<file path="config.mk">
export PLATFORM = asap7
export DESIGN_NAME = reg_file_decoded
export DESIGN_NICKNAME = d
export VERILOG_FILES = /design/src/rtl/reg_file_decoded.sv
export SDC_FILE = /design/constraint.sdc
export NUM_CORES = 1
export LEC_CHECK = 0
export ABC_AREA = 1
export BUFFER_PORTS_ARGS = -buffer_cell BUFx2_ASAP7_75t_R
export CAP_MARGIN = 20
export CORE_UTILIZATION = 62
export CORNER = BC
export CTS_BUF_LIST = BUFx16f_ASAP7_75t_R
export DETAILED_ROUTE_END_ITERATION = 10
export GPL_ROUTABILITY_DRIVEN = 0
export HOLD_SLACK_MARGIN = 10.0
export PLACE_DENSITY_LB_ADDON = 0.05
export RECOVER_POWER = 100
export SYNTH_ARGS = -nofsm -noshare
export SYNTH_HDL_FRONTEND = slang
export SYNTH_SLANG_ARGS = --single-unit
</file>
<file path="constraint.sdc">
# times in ps, capacitances in fF
create_clock -name clk -period 250 [get_ports clk]
set_input_delay 12.5 -clock clk [delete_from_list [all_inputs] [get_ports clk]]
set_output_delay 12.5 -clock clk [all_outputs]
set_load 2 [all_outputs]
</file>
<file path="src/rtl/reg_file_decoded.sv">
// -----------------------------------------------------------------------------
// reg_file_decoded
//   Register file with an integrated, enable-gated one-hot write decoder,
//   two combinational read ports, optional write-to-read bypass and a PC
//   register that auto-increments on pc_inc.
//
// Ports
//   clk        rising-edge clock
//   rst_n      asynchronous active-low reset (clears storage and we_onehot)
//   we         write enable
//   wr_addr    write register select
//   wr_data    write data
//   pc_inc     advance the PC register by PC_STEP on this edge
//   ra_addr    read port A select
//   rb_addr    read port B select
//   ra_data    read port A data (combinational)
//   rb_data    read port B data (combinational)
//   pc_out     current PC register value (registered)
//   we_onehot  decoded write enables captured on the last edge
// -----------------------------------------------------------------------------
module reg_file_decoded #(
    parameter int ADDR_W   = 4,
    parameter int DATA_W   = 32,
    parameter int BYPASS   = 1,
    parameter int PC_INDEX = 15,
    parameter int PC_STEP  = 4
) (
    input  logic                     clk,
    input  logic                     rst_n,
    input  logic                     we,
    input  logic [ADDR_W-1:0]        wr_addr,
    input  logic [DATA_W-1:0]        wr_data,
    input  logic                     pc_inc,
    input  logic [ADDR_W-1:0]        ra_addr,
    input  logic [ADDR_W-1:0]        rb_addr,
    output logic [DATA_W-1:0]        ra_data,
    output logic [DATA_W-1:0]        rb_data,
    output logic [DATA_W-1:0]        pc_out,
    output logic [(1<<ADDR_W)-1:0]   we_onehot
);

    localparam int              NREGS     = 1 << ADDR_W;
    localparam logic [DATA_W-1:0] PC_STEP_V = DATA_W'(PC_STEP);
    localparam logic            BYP_EN    = (BYPASS != 0) ? 1'b1 : 1'b0;

    logic [DATA_W-1:0] regs_r [NREGS];
    logic [NREGS-1:0]  dec_s;
    logic [NREGS-1:0]  we_onehot_r;

    // One-hot write decoder: no bit is hot unless we is asserted.
    always_comb begin
        dec_s = {NREGS{1'b0}};
        if (we) begin
            dec_s[wr_addr] = 1'b1;
        end else begin
            dec_s = {NREGS{1'b0}};
        end
    end

    // Storage: an explicit write wins over the PC auto-increment.
    always_ff @(posedge clk or negedge rst_n) begin
        if (!rst_n) begin
            for (int i = 0; i < NREGS; i++) begin
                regs_r[i] <= {DATA_W{1'b0}};
            end
        end else begin
            for (int i = 0; i < NREGS; i++) begin
                if (dec_s[i]) begin
                    regs_r[i] <= wr_data;
                end else if ((i == PC_INDEX) && pc_inc) begin
                    // Modulo-2^DATA_W wrap is intentional and silent.
                    regs_r[i] <= regs_r[i] + PC_STEP_V;
                end else begin
                    regs_r[i] <= regs_r[i];
                end
            end
        end
    end

    // Capture of the decode so the control side can see which register moved.
    always_ff @(posedge clk or negedge rst_n) begin
        if (!rst_n) begin
            we_onehot_r <= {NREGS{1'b0}};
        end else begin
            we_onehot_r <= dec_s;
        end
    end

    // Read port A, forwarding the in-flight write when bypass is enabled.
    always_comb begin
        ra_data = regs_r[ra_addr];
        if (BYP_EN && we && (ra_addr == wr_addr)) begin
            ra_data = wr_data;
        end else begin
            ra_data = regs_r[ra_addr];
        end
    end

    // Read port B, same forwarding rule as port A.
    always_comb begin
        rb_data = regs_r[rb_addr];
        if (BYP_EN && we && (rb_addr == wr_addr)) begin
            rb_data = wr_data;
        end else begin
            rb_data = regs_r[rb_addr];
        end
    end

    assign pc_out    = regs_r[PC_INDEX];
    assign we_onehot = we_onehot_r;

endmodule

</file>
==> Implementation_results.wiki, run 1 <==
{| class="wikitable"
! Metric !! Value
|-
| Run status || finished with violations
|-
| Violations in the final reports || setup timing
|-
| Net count reported at finish || 5240
|-
| Clock transition at the registers of the reported paths || 14 ps
|-
| Clock network latency to the later pin of the worst-skew pair || 70 ps
|-
| Share of final-layout standard cells stronger than drive strength 1 || 17.70%
|-
| # Max-Cap Violations || 0
|-
| Peak fanout along the critical path || 35
|-
| Combinational share of power || 39.5%
|-
| Power per Cell Area || 16660 mW/mm2
|-
| Total standard cell area after synthesis || 562.0 um2
|-
| Synth-to-Final Area Change || 9.963%
|-
| Clock network fraction of design power || 23.6%
|-
| Number of cell rows || 111
|-
| Global-route congestion overflow total || 0
|-
| Sequential fraction of the synthesis area || 35.62%
|-
| Remaining max-slew budget at the tightest pin || 35.72%
|-
| Commonest cells after routing, fill and taps aside || AO21x1_ASAP7_75t_R, INVx1_ASAP7_75t_R, DFFASRHQNx1_ASAP7_75t_R, TIEHIx1_ASAP7_75t_R, NAND2x1_ASAP7_75t_R
|-
| Clk sink count || 528
|-
| Sequential share of power || 36.9%
|-
| Final max-slew violation count || 0
|-
| Worst Skew || 9.364 ps
|-
| Placed wire-length estimate || 11470 um
|-
| Post-layout minimum cycle time || 258.3 ps
|-
| H-tree Lvls || 1
|-
| Die Outline Area || 0.001031 mm2
|-
| Leak pwr || 294.2 nW
|-
| Worst path arrival time || 246 ps
|-
| Total I/O pin count || 160
|-
| Cell internal power dissipation || 6.202 mW
|-
| Max Freq || 3872 MHz
|-
| Number of buffers added by the clock tree synthesis step || 30
|-
| Critical path required time || 238 ps
|-
| Design area || 618.0 um2
|-
| Net switching share of the total power || 39.75%
|-
| Total via count in the routed design || 46856
|-
| Area after DPL || 593.4 um2
|-
| Setup TNS after final layout || -8.262 ps
|-
| Pin slew with the least headroom to its limit || 205.7 ps
|-
| CP Launch Point || ra_addr[0]
|-
| IO buf count || 159
|-
| Number of buffers on the longest clock path || 3
|-
| Die Height || 32.11 um
|-
| Vias per inst || 8.529
|-
| Area of the core || 901.4 um2
|-
| Critical register-to-register path startpoint || pc_out[2]$_DFFE_PN0P_
|-
| Via count of the first global-routing pass || 39543
|-
| Mean routed wirelength per cell || 3.221 um
|-
| Number of failing setup endpoints in the final timing report || 1
|-
| Count of synthesis-stage warnings from yosys || 1
|-
| Post-route ant nets || 0
|-
| Maximum number of pins on one net before global-route repair || 69
|-
| Type of the worst min-delay path || in -> reg
|-
| Critical setup path kind || in -> out
|-
| Number of hold-slack violations in the final timing report || 0
|-
| Largest voltage drop on the vdd net || 9.500 mV
|-
| Tcrit/Tclk final || 103.3%
|-
| CTS tree || done
|-
| Number of DRC violations after detailed-routing iteration 0 || 1228
|-
| Start point of the worst hold path || wr_data[29]
|-
| Net switching component of the power || 4.092 mW
|-
| Pre-CTS setup slack || 25.16 ps
|-
| DR pass1 iterations || 4
|-
| Synthesized area per cell || 0.1238 um2
|-
| Endpoint kind of the worst setup timing path || output port
|-
| Total routing resource utilization after global routing || 20.10%
|-
| Clock root buffer || BUFx16f_ASAP7_75t_R
|-
| Worst Setup Slack, final || -8.262 ps
|-
| Startpoint type of the worst setup path || input port
|-
| Yosys cell types || 32
|-
| Antenna diode count || 0
|-
| Routed wire length || 17700 um
|-
| Core occupancy in the finished layout || 68.55%
|-
| Cells after Synth || 4538
|-
| Total DRC errors in the routed layout || 0
|-
| Flip-flop and latch count after synthesis || 528
|-
| Layout filler cell count || 5234
|-
| Most common library cell in the layout ignoring fill and taps || AO21x1_ASAP7_75t_R
|-
| Effective utilization at floorplan || 62.34%
|-
| Wire length of the first global-routing pass || 25330 um
|-
| Die X-Extent || 32.11 um
|}
==> power by group through the flow <==
stage / Combinational, mW / Clock (mW) / Sequential (mW)
6_report: 4.07 / 2.43 / 3.80
5_1_grt: 4.21 / 2.50 / 3.82
4_1_cts: 3.98 / 2.41 / 3.80
3_5_place_dp: 3.83 / 0 / 3.87
3_3_place_gp: 3.80 / 0 / 3.87
2_1_floorplan: 3.25 / 0 / 3.81
==> sequential cells by signal, summed over array words and instances, names as in the netlist <==
signal	count
regs_r	480
pc_out	32
we_onehot	16
==> synthesized netlist by cell type <==
library cell	number	area share, %
NAND2x2_ASAP7_75t_R	2	0.052
OAI21x1_ASAP7_75t_R	330	6.8
BUFx2_ASAP7_75t_R	369	4.8
BUFx3_ASAP7_75t_R	66	1.0
OAI22x1_ASAP7_75t_R	15	0.39
INVx3_ASAP7_75t_R	1	0.013
NOR2x2_ASAP7_75t_R	2	0.052
BUFx5_ASAP7_75t_R	3	0.062
DFFASRHQNx1_ASAP7_75t_R	528	36
AO21x1_ASAP7_75t_R	589	9.2
BUFx6f_ASAP7_75t_R	3	0.078
OR3x1_ASAP7_75t_R	1	0.016
OA22x2_ASAP7_75t_R	12	0.31
NAND2x1_ASAP7_75t_R	520	8.1
INVx1_ASAP7_75t_R	543	4.2
XOR2x2_ASAP7_75t_R	20	0.57
NAND3x1_ASAP7_75t_R	2	0.057
NOR2x1_ASAP7_75t_R	213	3.3
TIEHIx1_ASAP7_75t_R	1	0.0078
NOR3x1_ASAP7_75t_R	2	0.057
INVx4_ASAP7_75t_R	2	0.031
BUFx4f_ASAP7_75t_R	2	0.042
AO22x1_ASAP7_75t_R	1	0.023
AND3x1_ASAP7_75t_R	443	6.9
OA21x2_ASAP7_75t_R	172	3.1
AOI21x1_ASAP7_75t_R	476	9.9
AOI211x1_ASAP7_75t_R	115	3.6
AND2x4_ASAP7_75t_R	5	0.13
OR2x2_ASAP7_75t_R	7	0.11
BUFx4_ASAP7_75t_R	7	0.13
INVx2_ASAP7_75t_R	6	0.062
AND2x2_ASAP7_75t_R	80	1.2
==> per-stage QoR <==
step	hold slack, ps	total power, mW	cells
CTS	10.04	10.19	5474
finish	16.18	10.29	5494
global placement	21.02	7.668	5238
global route	13.71	10.53	5494
detailed placement	20.56	7.698	5238
floorplan	-4.404	7.060	5065
==> path summary, 6_finish.rpt <==
check | to | slack (ps) | depth (start not counted)
worst min-delay path | regs_r[125]$_DFFE_PN0P_ | 16 | 5
max in group asynchronous | regs_r[52]$_DFFE_PN0P_ | 32 | 8
min in group asynchronous | regs_r[307]$_DFFE_PN0P_ | 30 | 6
worst min register to register | regs_r[510]$_DFFE_PN0P_ | 51 | 2
worst max register to register | pc_out[18]$_DFFE_PN0P_ | 34 | 6
worst max-delay path | ra_data[6] | -8 | 10
==> worst max-delay path, stage by stage <==
cell                 delay [ps]
BUFx8_ASAP7_75t_R            19
INVx3_ASAP7_75t_R            30
BUFx6f_ASAP7_75t_R           28
NAND2x1_ASAP7_75t_R          27
NAND2x1_ASAP7_75t_R           9
NAND2x1_ASAP7_75t_R          12
AOI21x1_ASAP7_75t_R           9
AOI21x1_ASAP7_75t_R          13
AOI21x1_ASAP7_75t_R          14
BUFx2_ASAP7_75t_R            19
==> kinds of logic after synthesis <==
group	share of synthesized area, %
flops	35.62
buf+inv	10.46
simple gates	20.02
compound gates	33.33
other cells	0.007783
xor+xnor	0.5708
==> layout make-up <==
cell class	instances	area [um2]	share of cell area [%]
Tap cell	278	8.106	1.312
Timing Repair Buffer	545	47.08	7.618
Sequential cell	528	200.2	32.39
Tie cell	528	23.09	3.737
Multi-Input combinational cell	3007	303.0	49.03
Clock buffer	31	9.944	1.609
Inverter	552	24.64	3.987
Clock inverter	25	1.968	0.3185
==> repair_timing <==
| action | CTS | global route |
|---|---|---|
| hold endpoints to repair | 937 | 0 |
| setup buffers | 8 | 20 |
| resized for setup | 11 | 4 |
| pin swaps | 0 | 1 |
| setup endpoints to repair | 32 | 19 |
| cloned | 0 | 0 |
| hold buffers | 172 | 0 |
==> per-layer routing <==
layer | up-vias | GRT usage [%] | wire length, um
M1 | 15714 | - | -
M2 | 25885 | 46.13 | 5098
M3 | 4806 | 43.59 | 9039
M4 | 439 | 4.316 | 2922
M5 | 10 | 3.949 | 614
M6 | 2 | 0 | 16
M7 | - | 0.03754 | 4
Note: power is estimated with default switching activity, not from simulation.
==> run 2, diff against run 1 <==
--- a/config.mk
+++ b/config.mk
@@ -8,6 +8,7 @@
 export ABC_AREA = 1
 export BUFFER_PORTS_ARGS = -buffer_cell BUFx2_ASAP7_75t_R
 export CAP_MARGIN = 20
+export CORE_MARGIN = 2
 export CORE_UTILIZATION = 62
 export CORNER = BC
 export CTS_BUF_LIST = BUFx16f_ASAP7_75t_R
==> run 2 against run 1 <==
Net effect:
- the flow now finishes without violations
- sequential cell count unchanged
- highest routed layer unchanged
- final area about the same
- critical path type is now in -> reg
- hold slack worse by 0.41 ps
- sequential power about the same
- global-route usage down 2.3 points
==> Implementation_results.wiki, run 2 (synthesis results as in run 1) <==
{| class="wikitable"
! Metric !! Value
|-
| IO buf count || 159 (unchanged)
|-
| Mean routed wirelength per cell || 3.217 um (was 3.221 um)
|-
| Total routing resource utilization after global routing || 17.77% (was 20.10%)
|-
| Biggest register || regs_r (unchanged)
|-
| Wire length of the first global-routing pass || 25380 um (was 25330 um)
|-
| Remaining max-slew budget at the tightest pin || 18.38% (was 35.72%)
|-
| Worst Setup Slack, final || 2.973 ps (was -8.262 ps)
|-
| Tcrit/Tclk final || 98.81% (was 103.3%)
|-
| Final max-slew violation count || 0 (unchanged)
|-
| Total via count in the routed design || 46927 (was 46856)
|-
| Buf/Inv on CP || 5 (was 4)
|-
| Area of combinational cells with multiple inputs || 302.7 um2 (was 303.0 um2)
|-
| Pin slew with the least headroom to its limit || 261.2 ps (was 205.7 ps)
|-
| Number of buffers added by the clock tree synthesis step || 30 (unchanged)
|-
| Worst reg2reg path depth || 6 (unchanged)
|-
| Worst path arrival time || 295 ps (was 246 ps)
|-
| Peak fanout along the critical path || 32 (was 35)
|-
| Net count reported at finish || 5255 (was 5240)
|-
| Share of final-layout standard cells stronger than drive strength 1 || 17.69% (was 17.70%)
|-
| Leak pwr || 294.3 nW (was 294.2 nW)
|-
| Startpoint type of the worst setup path || input port (unchanged)
|-
| Total I/O pin count || 160 (unchanged)
|-
| Post-layout minimum cycle time || 247.0 ps (was 258.3 ps)
|-
| Number of cell rows || 110 (was 111)
|-
| # Max-Cap Violations || 0 (unchanged)
|-
| Most common library cell in the layout ignoring fill and taps || AO21x1_ASAP7_75t_R (unchanged)
|-
| GR M2 Demand/Resource || 39.06% (was 46.13%)
|-
| Die X-Extent || 34.11 um (was 32.11 um)
|-
| H-tree Lvls || 1 (unchanged)
|-
| Type of the worst min-delay path || in -> reg (unchanged)
|-
| Kind of cell adding the most delay to the critical path || simple AND/OR/NAND/NOR gates (was buffers and inverters)
|-
| Clock transition at the registers of the reported paths || 15 ps (was 14 ps)
|-
| Most frequent cell on the critical path || BUFx2_ASAP7_75t_R
|-
| Number of failing setup endpoints in the final timing report || 0 (was 1)
|-
| Clk sink count || 528 (unchanged)
|-
| Combinational share of power || 39.7% (was 39.5%)
|-
| Max Freq || 4048 MHz (was 3872 MHz)
|-
| Number of hold-slack violations in the final timing report || 0 (unchanged)
|-
| Clock network fraction of design power || 23.5% (was 23.6%)
|-
| Net switching share of the total power || 39.64% (was 39.75%)
|-
| Global-route congestion overflow total || 0 (unchanged)
|-
| M4 track demand over resource in global routing || 4.270% (was 4.316%)
|-
| Global route hottest layer || M2 (unchanged)
|-
| DR pass1 iterations || 4 (unchanged)
|-
| Clock network latency to the later pin of the worst-skew pair || 71 ps (was 70 ps)
|-
| Slowest CP cell || AND3x1_ASAP7_75t_R (was INVx3_ASAP7_75t_R)
|-
| Largest voltage drop on the vdd net || 9.649 mV (was 9.500 mV)
|-
| Pre-CTS setup slack || 26.05 ps (was 25.16 ps)
|-
| Max FFs per register || 480 (unchanged)
|-
| Die Height || 34.11 um (was 32.11 um)
|-
| Setup TNS after final layout || 0 ps (was -8.262 ps)
|-
| Layout filler cell count || 5161 (was 5234)
|-
| CTS tree || done (unchanged)
|-
| Sequential cell area || 200.2 um2 (unchanged)
|-
| Core occupancy in the finished layout || 69.34% (was 68.55%)
|-
| Commonest cells after routing, fill and taps aside || AO21x1_ASAP7_75t_R, INVx1_ASAP7_75t_R, DFFASRHQNx1_ASAP7_75t_R, TIEHIx1_ASAP7_75t_R, NAND2x1_ASAP7_75t_R (unchanged)
|-
| Cell depth of the worst min-delay path || 5 (unchanged)
|-
| Effective utilization at floorplan || 63.02% (was 62.34%)
|-
| Vias per inst || 8.532 (was 8.529)
|-
| Number of DRC violations after detailed-routing iteration 0 || 1165 (was 1228)
|-
| Endpoint kind of the worst setup timing path || flop (was output port)
|-
| Post-route ant nets || 0 (unchanged)
|-
| Clock root buffer || BUFx16f_ASAP7_75t_R (unchanged)
|-
| Critical path required time || 298 ps (was 238 ps)
|-
| Sequential share of power || 36.9% (about the same)
|-
| Cell internal power dissipation || 6.194 mW (was 6.202 mW)
|-
| Total stage count of the critical path || 8 (was 10)
|-
| Power per Cell Area || 16590 mW/mm2 (was 16660 mW/mm2)
|-
| Via count of the first global-routing pass || 39904 (was 39543)
|-
| Critical-path cell list || BUFx2 > BUFx2 > INVx1 > AND3x1 > AND2x2 > INVx1 > BUFx2 > AO21x1 (was BUFx8 > INVx3 > BUFx6f > NAND2x1 > NAND2x1 > NAND2x1 > AOI21x1 > AOI21x1 > AOI21x1 > BUFx2)
|-
| Number of buffers on the longest clock path || 3 (unchanged)
|-
| Synth-to-Final Area Change || 10.03% (was 9.963%)
|-
| Placed wire-length estimate || 11520 um (was 11470 um)
|-
| Worst Skew || 10.86 ps (was 9.364 ps)
|-
| Post-route worst hold slack || 15.77 ps (was 16.18 ps)
|-
| Maximum number of pins on one net before global-route repair || 58 (was 69)
|-
| Area of the core || 891.7 um2 (was 901.4 um2)
|-
| Crit-path max cell delay || 81 ps (was 30 ps)
|-
| Run status || completed (was finished with violations)
|-
| Total DRC errors in the routed layout || 0 (unchanged)
|-
| RSZ-0062 raised after global routing || false
|-
| Critical setup path kind || in -> reg (was in -> out)
|-
| Routed wire length || 17690 um (was 17700 um)
|-
| M3 Resource Use GR || 38.83% (was 43.59%)
|-
| Antenna diode count || 0 (unchanged)
|-
| Net switching component of the power || 4.067 mW (was 4.092 mW)
|-
| Die Outline Area || 0.001163 mm2 (was 0.001031 mm2)
|}
==> run 2: power groups by stage <==
stage                     clock, mW  combinational (mW)  sequential (mW)
final                          2.41                4.07             3.78
after global routing           2.48                4.22             3.81
after CTS                      2.39                4.00             3.79
after detailed placement          0                3.82             3.87
after global placement            0                3.79             3.87
after floorplan                   0                3.25             3.81
==> run 2: per-stage QoR <==
| stage | area (um2) | power, mW | instances |
|---|---|---|---|
| detailed placement | 594.3 | 7.696 | 5249 |
| global route | 618.3 | 10.51 | 5500 |
| CTS | 620.2 | 10.18 | 5488 |
| floorplan | 585.0 | 7.060 | 5065 |
| global placement | 594.3 | 7.660 | 5249 |
| finish | 618.3 | 10.26 | 5500 |
==> run 2: worst paths after layout <==
path                                          from                      end  slack [ps]
setup / recovery                        wr_addr[1]  regs_r[467]$_DFFE_PN0P_           3
hold / removal                          wr_data[0]   regs_r[32]$_DFFE_PN0P_          16
setup reg to reg             pc_out[2]$_DFFE_PN0P_   pc_out[18]$_DFFE_PN0P_          34
hold reg to reg            regs_r[489]$_DFFE_PN0P_  regs_r[489]$_DFFE_PN0P_          51
max in group asynchronous                    rst_n    pc_out[1]$_DFFE_PN0P_          47
min in group asynchronous                    rst_n  regs_r[403]$_DFFE_PN0P_          42
==> run 2: timing repair <==
action                                  in CTS  in global routing
pin swaps                                    0                  0
resized for setup                           10                  1
hold buffers                               176                  0
endpoints found under the setup margin      37                 11
hold endpoints to repair                  1015                  0
setup buffers                               14                 12
==> run 2: final cells by class <==
class                           instances  area share (%)
Multi-Input combinational cell       3007           48.95
Sequential cell                       528           32.37
Timing Repair Buffer                  560           7.765
Inverter                              552           3.971
Tie cell                              528           3.735
Clock buffer                           31           1.608
Tap cell                              276           1.302
Clock inverter                         18          0.2995
==> run 2: layer usage <==
layer / wire, um / share of wire, %
M4: 2949 / 17
M6: 15 / 0.085
M3: 9107 / 51
M2: 4884 / 28
M7: 7 / 0.040
M5: 729 / 4.1
==> run 2: worst min-delay path: cells and delay by family <==
kind                   cells  cell delay (ps)
buffers and inverters      4               61
AO/OA/AOI/OAI              1               22
==> run 3, diff against run 2 <==
--- a/config.mk
+++ b/config.mk
@@ -5,7 +5,7 @@
 export SDC_FILE = /design/constraint.sdc
 export NUM_CORES = 1
 export LEC_CHECK = 0
-export ABC_AREA = 1
+export ABC_AREA = 0
 export BUFFER_PORTS_ARGS = -buffer_cell BUFx2_ASAP7_75t_R
 export CAP_MARGIN = 20
 export CORE_MARGIN = 2
@@ -14,8 +14,8 @@
 export CTS_BUF_LIST = BUFx16f_ASAP7_75t_R
 export DETAILED_ROUTE_END_ITERATION = 10
 export GPL_ROUTABILITY_DRIVEN = 0
-export HOLD_SLACK_MARGIN = 10.0
-export PLACE_DENSITY_LB_ADDON = 0.05
+export HOLD_SLACK_MARGIN = 15.0
+export PLACE_DENSITY = 0.82
 export RECOVER_POWER = 100
 export SYNTH_ARGS = -nofsm -noshare
 export SYNTH_HDL_FRONTEND = slang
==> run 3 against run 2 <==
Net effect:
- the run now ends with setup timing unresolved
- clock power decreased by 5%
- largest cell class unchanged
- sequential cell count unchanged
- hold slack improved by 6.5 ps
==> Implementation_results.wiki, run 3 <==
{| class="wikitable"
! Metric !! Value
|-
| DR pass1 iterations || 7 (was 4)
|-
| Wire length of the first global-routing pass || 20480 um (was 25380 um)
|-
| Number of placed instances with taps included || 4593 (was 5249)
|-
| Layout filler cell count || 4119 (was 5161)
|-
| Largest voltage drop on the vdd net || 10.91 mV (was 9.649 mV)
|-
| Synth-to-Final Area Change || 11.38% (was 10.03%)
|-
| Die X-Extent || 32.26 um (was 34.11 um)
|-
| Worst Skew || 8.250 ps (was 10.86 ps)
|-
| Worst path arrival time || 249 ps (was 295 ps)
|-
| Max FFs per register || 480 (unchanged)
|-
| Slowest CP cell || DFFASRHQNx1_ASAP7_75t_R (was AND3x1_ASAP7_75t_R)
|-
| Finished Layout Cells || 4849 (was 5500)
|-
| Clock root buffer || BUFx16f_ASAP7_75t_R (unchanged)
|-
| Kind of cell adding the most delay to the critical path || compound AO/OA/AOI/OAI gates (was simple AND/OR/NAND/NOR gates)
|-
| RSZ-0062 raised after global routing || true (was false)
|-
| # Max-Cap Violations || 0 (unchanged)
|-
| Critical-path cell list || BUFx6f > NAND2x1 > OA211x2 > OR3x1 > AND3x1 > AO221x1 > BUFx3 (was BUFx2 > BUFx2 > INVx1 > AND3x1 > AND2x2 > INVx1 > BUFx2 > AO21x1)
|-
| Total standard cell area after synthesis || 495.2 um2 (was 562.0 um2)
|-
| Pin slew with the least headroom to its limit || 256.0 ps (was 261.2 ps)
|-
| Placed wire-length estimate || 8943 um (was 11520 um)
|-
| Type of the worst min-delay path || in -> reg (unchanged)
|-
| Clock transition at the registers of the reported paths || 18 ps (was 15 ps)
|-
| Run status || finished with violations (was completed)
|-
| Final max-slew violation count || 0 (unchanged)
|-
| H-tree Lvls || 1 (unchanged)
|-
| Critical setup path kind || reg -> out (was in -> reg)
|-
| Cells after Synth || 3890 (was 4538)
|-
| Violations in the final reports || setup timing
|-
| Critical path required time || 238 ps (was 298 ps)
|-
| Peak fanout along the critical path || 3 (was 32)
|-
| Net count reported at finish || 4615 (was 5255)
|-
| Die Outline Area || 0.001041 mm2 (was 0.001163 mm2)
|-
| Power per Cell Area || 20050 mW/mm2 (was 16590 mW/mm2)
|-
| Post-route ant nets || 0 (unchanged)
|-
| Cell type with the largest total area after synthesis || DFFASRHQNx1_ASAP7_75t_R (unchanged)
|-
| Share of final-layout standard cells stronger than drive strength 1 || 27.22% (was 17.69%)
|-
| Top post-synthesis cells by area || DFFASRHQNx1_ASAP7_75t_R, OA211x2_ASAP7_75t_R, AO21x1_ASAP7_75t_R, NOR2x1_ASAP7_75t_R, NAND2x1_ASAP7_75t_R (was DFFASRHQNx1_ASAP7_75t_R, AOI21x1_ASAP7_75t_R, AO21x1_ASAP7_75t_R, NAND2x1_ASAP7_75t_R, AND3x1_ASAP7_75t_R)
|-
| Endpoint kind of the worst setup timing path || output port (was flop)
|-
| Synthesized area per cell || 0.1273 um2 (was 0.1238 um2)
|-
| Commonest cells after routing, fill and taps aside || AO21x1_ASAP7_75t_R, DFFASRHQNx1_ASAP7_75t_R, TIEHIx1_ASAP7_75t_R (was AO21x1_ASAP7_75t_R, INVx1_ASAP7_75t_R, DFFASRHQNx1_ASAP7_75t_R, TIEHIx1_ASAP7_75t_R, NAND2x1_ASAP7_75t_R)
|-
| Startpoint type of the worst setup path || flop (was input port)
|-
| Leading cell type by number of instances after synthesis || AO21x1_ASAP7_75t_R (unchanged)
|-
| Effective utilization at floorplan || 62.57% (was 63.02%)
|-
| Number of cell rows || 104 (was 110)
|-
| Most frequent cells after synthesis || AO21x1_ASAP7_75t_R, DFFASRHQNx1_ASAP7_75t_R, NOR2x1_ASAP7_75t_R, NAND2x1_ASAP7_75t_R, OA211x2_ASAP7_75t_R (was AO21x1_ASAP7_75t_R, INVx1_ASAP7_75t_R, DFFASRHQNx1_ASAP7_75t_R, NAND2x1_ASAP7_75t_R, AOI21x1_ASAP7_75t_R)
|-
| Buf/Inv on CP || 2 (was 5)
|-
| Routed wire length || 14220 um (was 17690 um)
|-
| Number of hold-slack violations in the final timing report || 0 (unchanged)
|-
| Leak pwr || 281.2 nW (was 294.3 nW)
|-
| Total via count in the routed design || 40737 (was 46927)
|-
| Clk sink count || 528 (unchanged)
|-
| Most common library cell in the layout ignoring fill and taps || AO21x1_ASAP7_75t_R (unchanged)
|-
| Antenna diode count || 0 (unchanged)
|-
| Yosys cell types || 36 (was 32)
|-
| Remaining max-slew budget at the tightest pin || 20.01% (was 18.38%)
|-
| Number of buffers on the longest clock path || 3 (unchanged)
|-
| Total DRC errors in the routed layout || 0 (unchanged)
|-
| Number of buffers added by the clock tree synthesis step || 28 (was 30)
|-
| Share of synthesized registers carrying an async set or reset || 100.0% (unchanged)
|-
| Number of failing setup endpoints in the final timing report || 42 (was 0)
|-
| Die Height || 32.26 um (was 34.11 um)
|-
| IO buf count || 159 (unchanged)
|-
| Prevailing post-synth register cell || DFFASRHQNx1_ASAP7_75t_R (unchanged)
|-
| Final Power || 11.06 mW (was 10.26 mW)
|-
| CTS tree || done (unchanged)
|-
| Total routing resource utilization after global routing || 15.66% (was 17.77%)
|-
| Maximum number of pins on one net before global-route repair || 73 (was 58)
|-
| Vias per inst || 8.401 (was 8.532)
|-
| Area of the core || 791.5 um2 (was 891.7 um2)
|-
| Tcrit/Tclk final || 104.6% (was 98.81%)
|-
| Mean routed wirelength per cell || 2.932 um (was 3.217 um)
|-
| Via count of the first global-routing pass || 34114 (was 39904)
|-
| Global-route congestion overflow total || 0 (unchanged)
|-
| Crit-path max cell delay || 50 ps (was 81 ps)
|-
| Biggest register || regs_r (unchanged)
|-
| Worst Setup Slack, final || -11.59 ps (was 2.973 ps)
|-
| Max Freq || 3823 MHz (was 4048 MHz)
|-
| Total I/O pin count || 160 (unchanged)
|-
| Clock network latency to the later pin of the worst-skew pair || 68 ps (was 71 ps)
|-
| Synth top area share || 40.42% (was 35.62%)
|-
| Number of DRC violations after detailed-routing iteration 0 || 1693 (was 1165)
|-
| Count of synthesis-stage warnings from yosys || 1 (unchanged)
|-
| Sequential fraction of the synthesis area || 40.42% (was 35.62%)
|-
| Flip-flop and latch count after synthesis || 528 (unchanged)
|-
| Post-layout minimum cycle time || 261.6 ps (was 247.0 ps)
|}
==> run 3: routing by layer <==
metal / track usage [%] / wire, um / vias up
M2: 36.55 / 3863 / 21600
M3: 30.88 / 6581 / 4688
M5: 2.335 / 390 / 39
M7: 0.1872 / 0 / -
M1: - / - / 13946
M4: 6.983 / 3333 / 462
M6: 0.1652 / 47 / 2
==> run 3: final timing paths <==
kind / startpoint / end / cells past startpoint / slack, ps
max: pc_out[17]$_DFFE_PN0P_ / rb_data[17] / 7 / -12
min reg2reg: regs_r[483]$_DFFE_PN0P_ / regs_r[483]$_DFFE_PN0P_ / 2 / 50
min in group asynchronous: rst_n / regs_r[445]$_DFFE_PN0P_ / 6 / 47
max in group asynchronous: rst_n / regs_r[44]$_DFFE_PN0P_ / 8 / 2
max reg2reg: pc_out[10]$_DFFE_PN0P_ / pc_out[13]$_DFFE_PN0P_ / 8 / -4
min: wr_data[10] / regs_r[74]$_DFFE_PN0P_ / 5 / 22
==> run 3: power by group <==
group / total, mW / internal [mW] / switching (mW)
Clock: 2.29 / 1.10 / 1.19
Sequential: 4.58 / 3.81 / 0.771
Combinational: 4.19 / 2.28 / 1.92
Total: 11.1 / 7.19 / 3.87
==> run 3: area by class of cell <==
class / instances / area (um2) / area share [%]
Clock buffer: 29 / 9.302 / 1.686
Clock inverter: 22 / 1.575 / 0.2855
Inverter: 320 / 14.03 / 2.543
Multi-Input combinational cell: 2604 / 249.1 / 45.16
Sequential cell: 528 / 200.2 / 36.29
Tap cell: 261 / 7.611 / 1.380
Tie cell: 528 / 23.09 / 4.187
Timing Repair Buffer: 557 / 46.71 / 8.469
==> run 3: cells by family (layout without fill, tap and decap cells) <==
logic type | count (synthesis) | count (layout) | share of synthesized area [%]
xor+xnor | 20 | 20 | 0.6477
buf+inv | 757 | 928 | 9.318
flops | 528 | 528 | 40.42
simple gates | 1354 | 1354 | 24.17
other cells | 1 | 528 | 0.008832
compound gates | 1230 | 1230 | 25.44
==> run 3: worst min-delay path, cell delays in order <==
cell                delay (ps)
BUFx2_ASAP7_75t_R           10
BUFx2_ASAP7_75t_R           12
BUFx2_ASAP7_75t_R           16
BUFx2_ASAP7_75t_R           25
AO21x1_ASAP7_75t_R          22
==> run 3: timing repair <==
action,in CTS,in global routing
gates resized for setup,62,7
setup buffers,33,22
hold buffers,152,0
endpoints found under the hold margin,937,0
pin swaps,83,30
gates cloned,0,0
endpoints found under the setup margin,55,63
==> run 3: metrics by stage <==
step | instance area (um2) | TNS (ps) | setup WS, ps | util, % | hold slack (ps)
2_1_floorplan | 518.3 | 0 | 25.30 | - | -4.404
3_3_place_gp | 527.2 | 0 | 20.71 | 66.61 | 22.75
3_5_place_dp | 527.2 | 0 | 22.54 | 66.61 | 20.88
4_1_cts | 553.2 | -303.9 | -12.02 | 69.89 | 15.56
5_1_grt | 551.6 | -576.1 | -17.40 | 69.69 | 19.76
6_report | 551.6 | -227.4 | -11.59 | 69.69 | 22.31
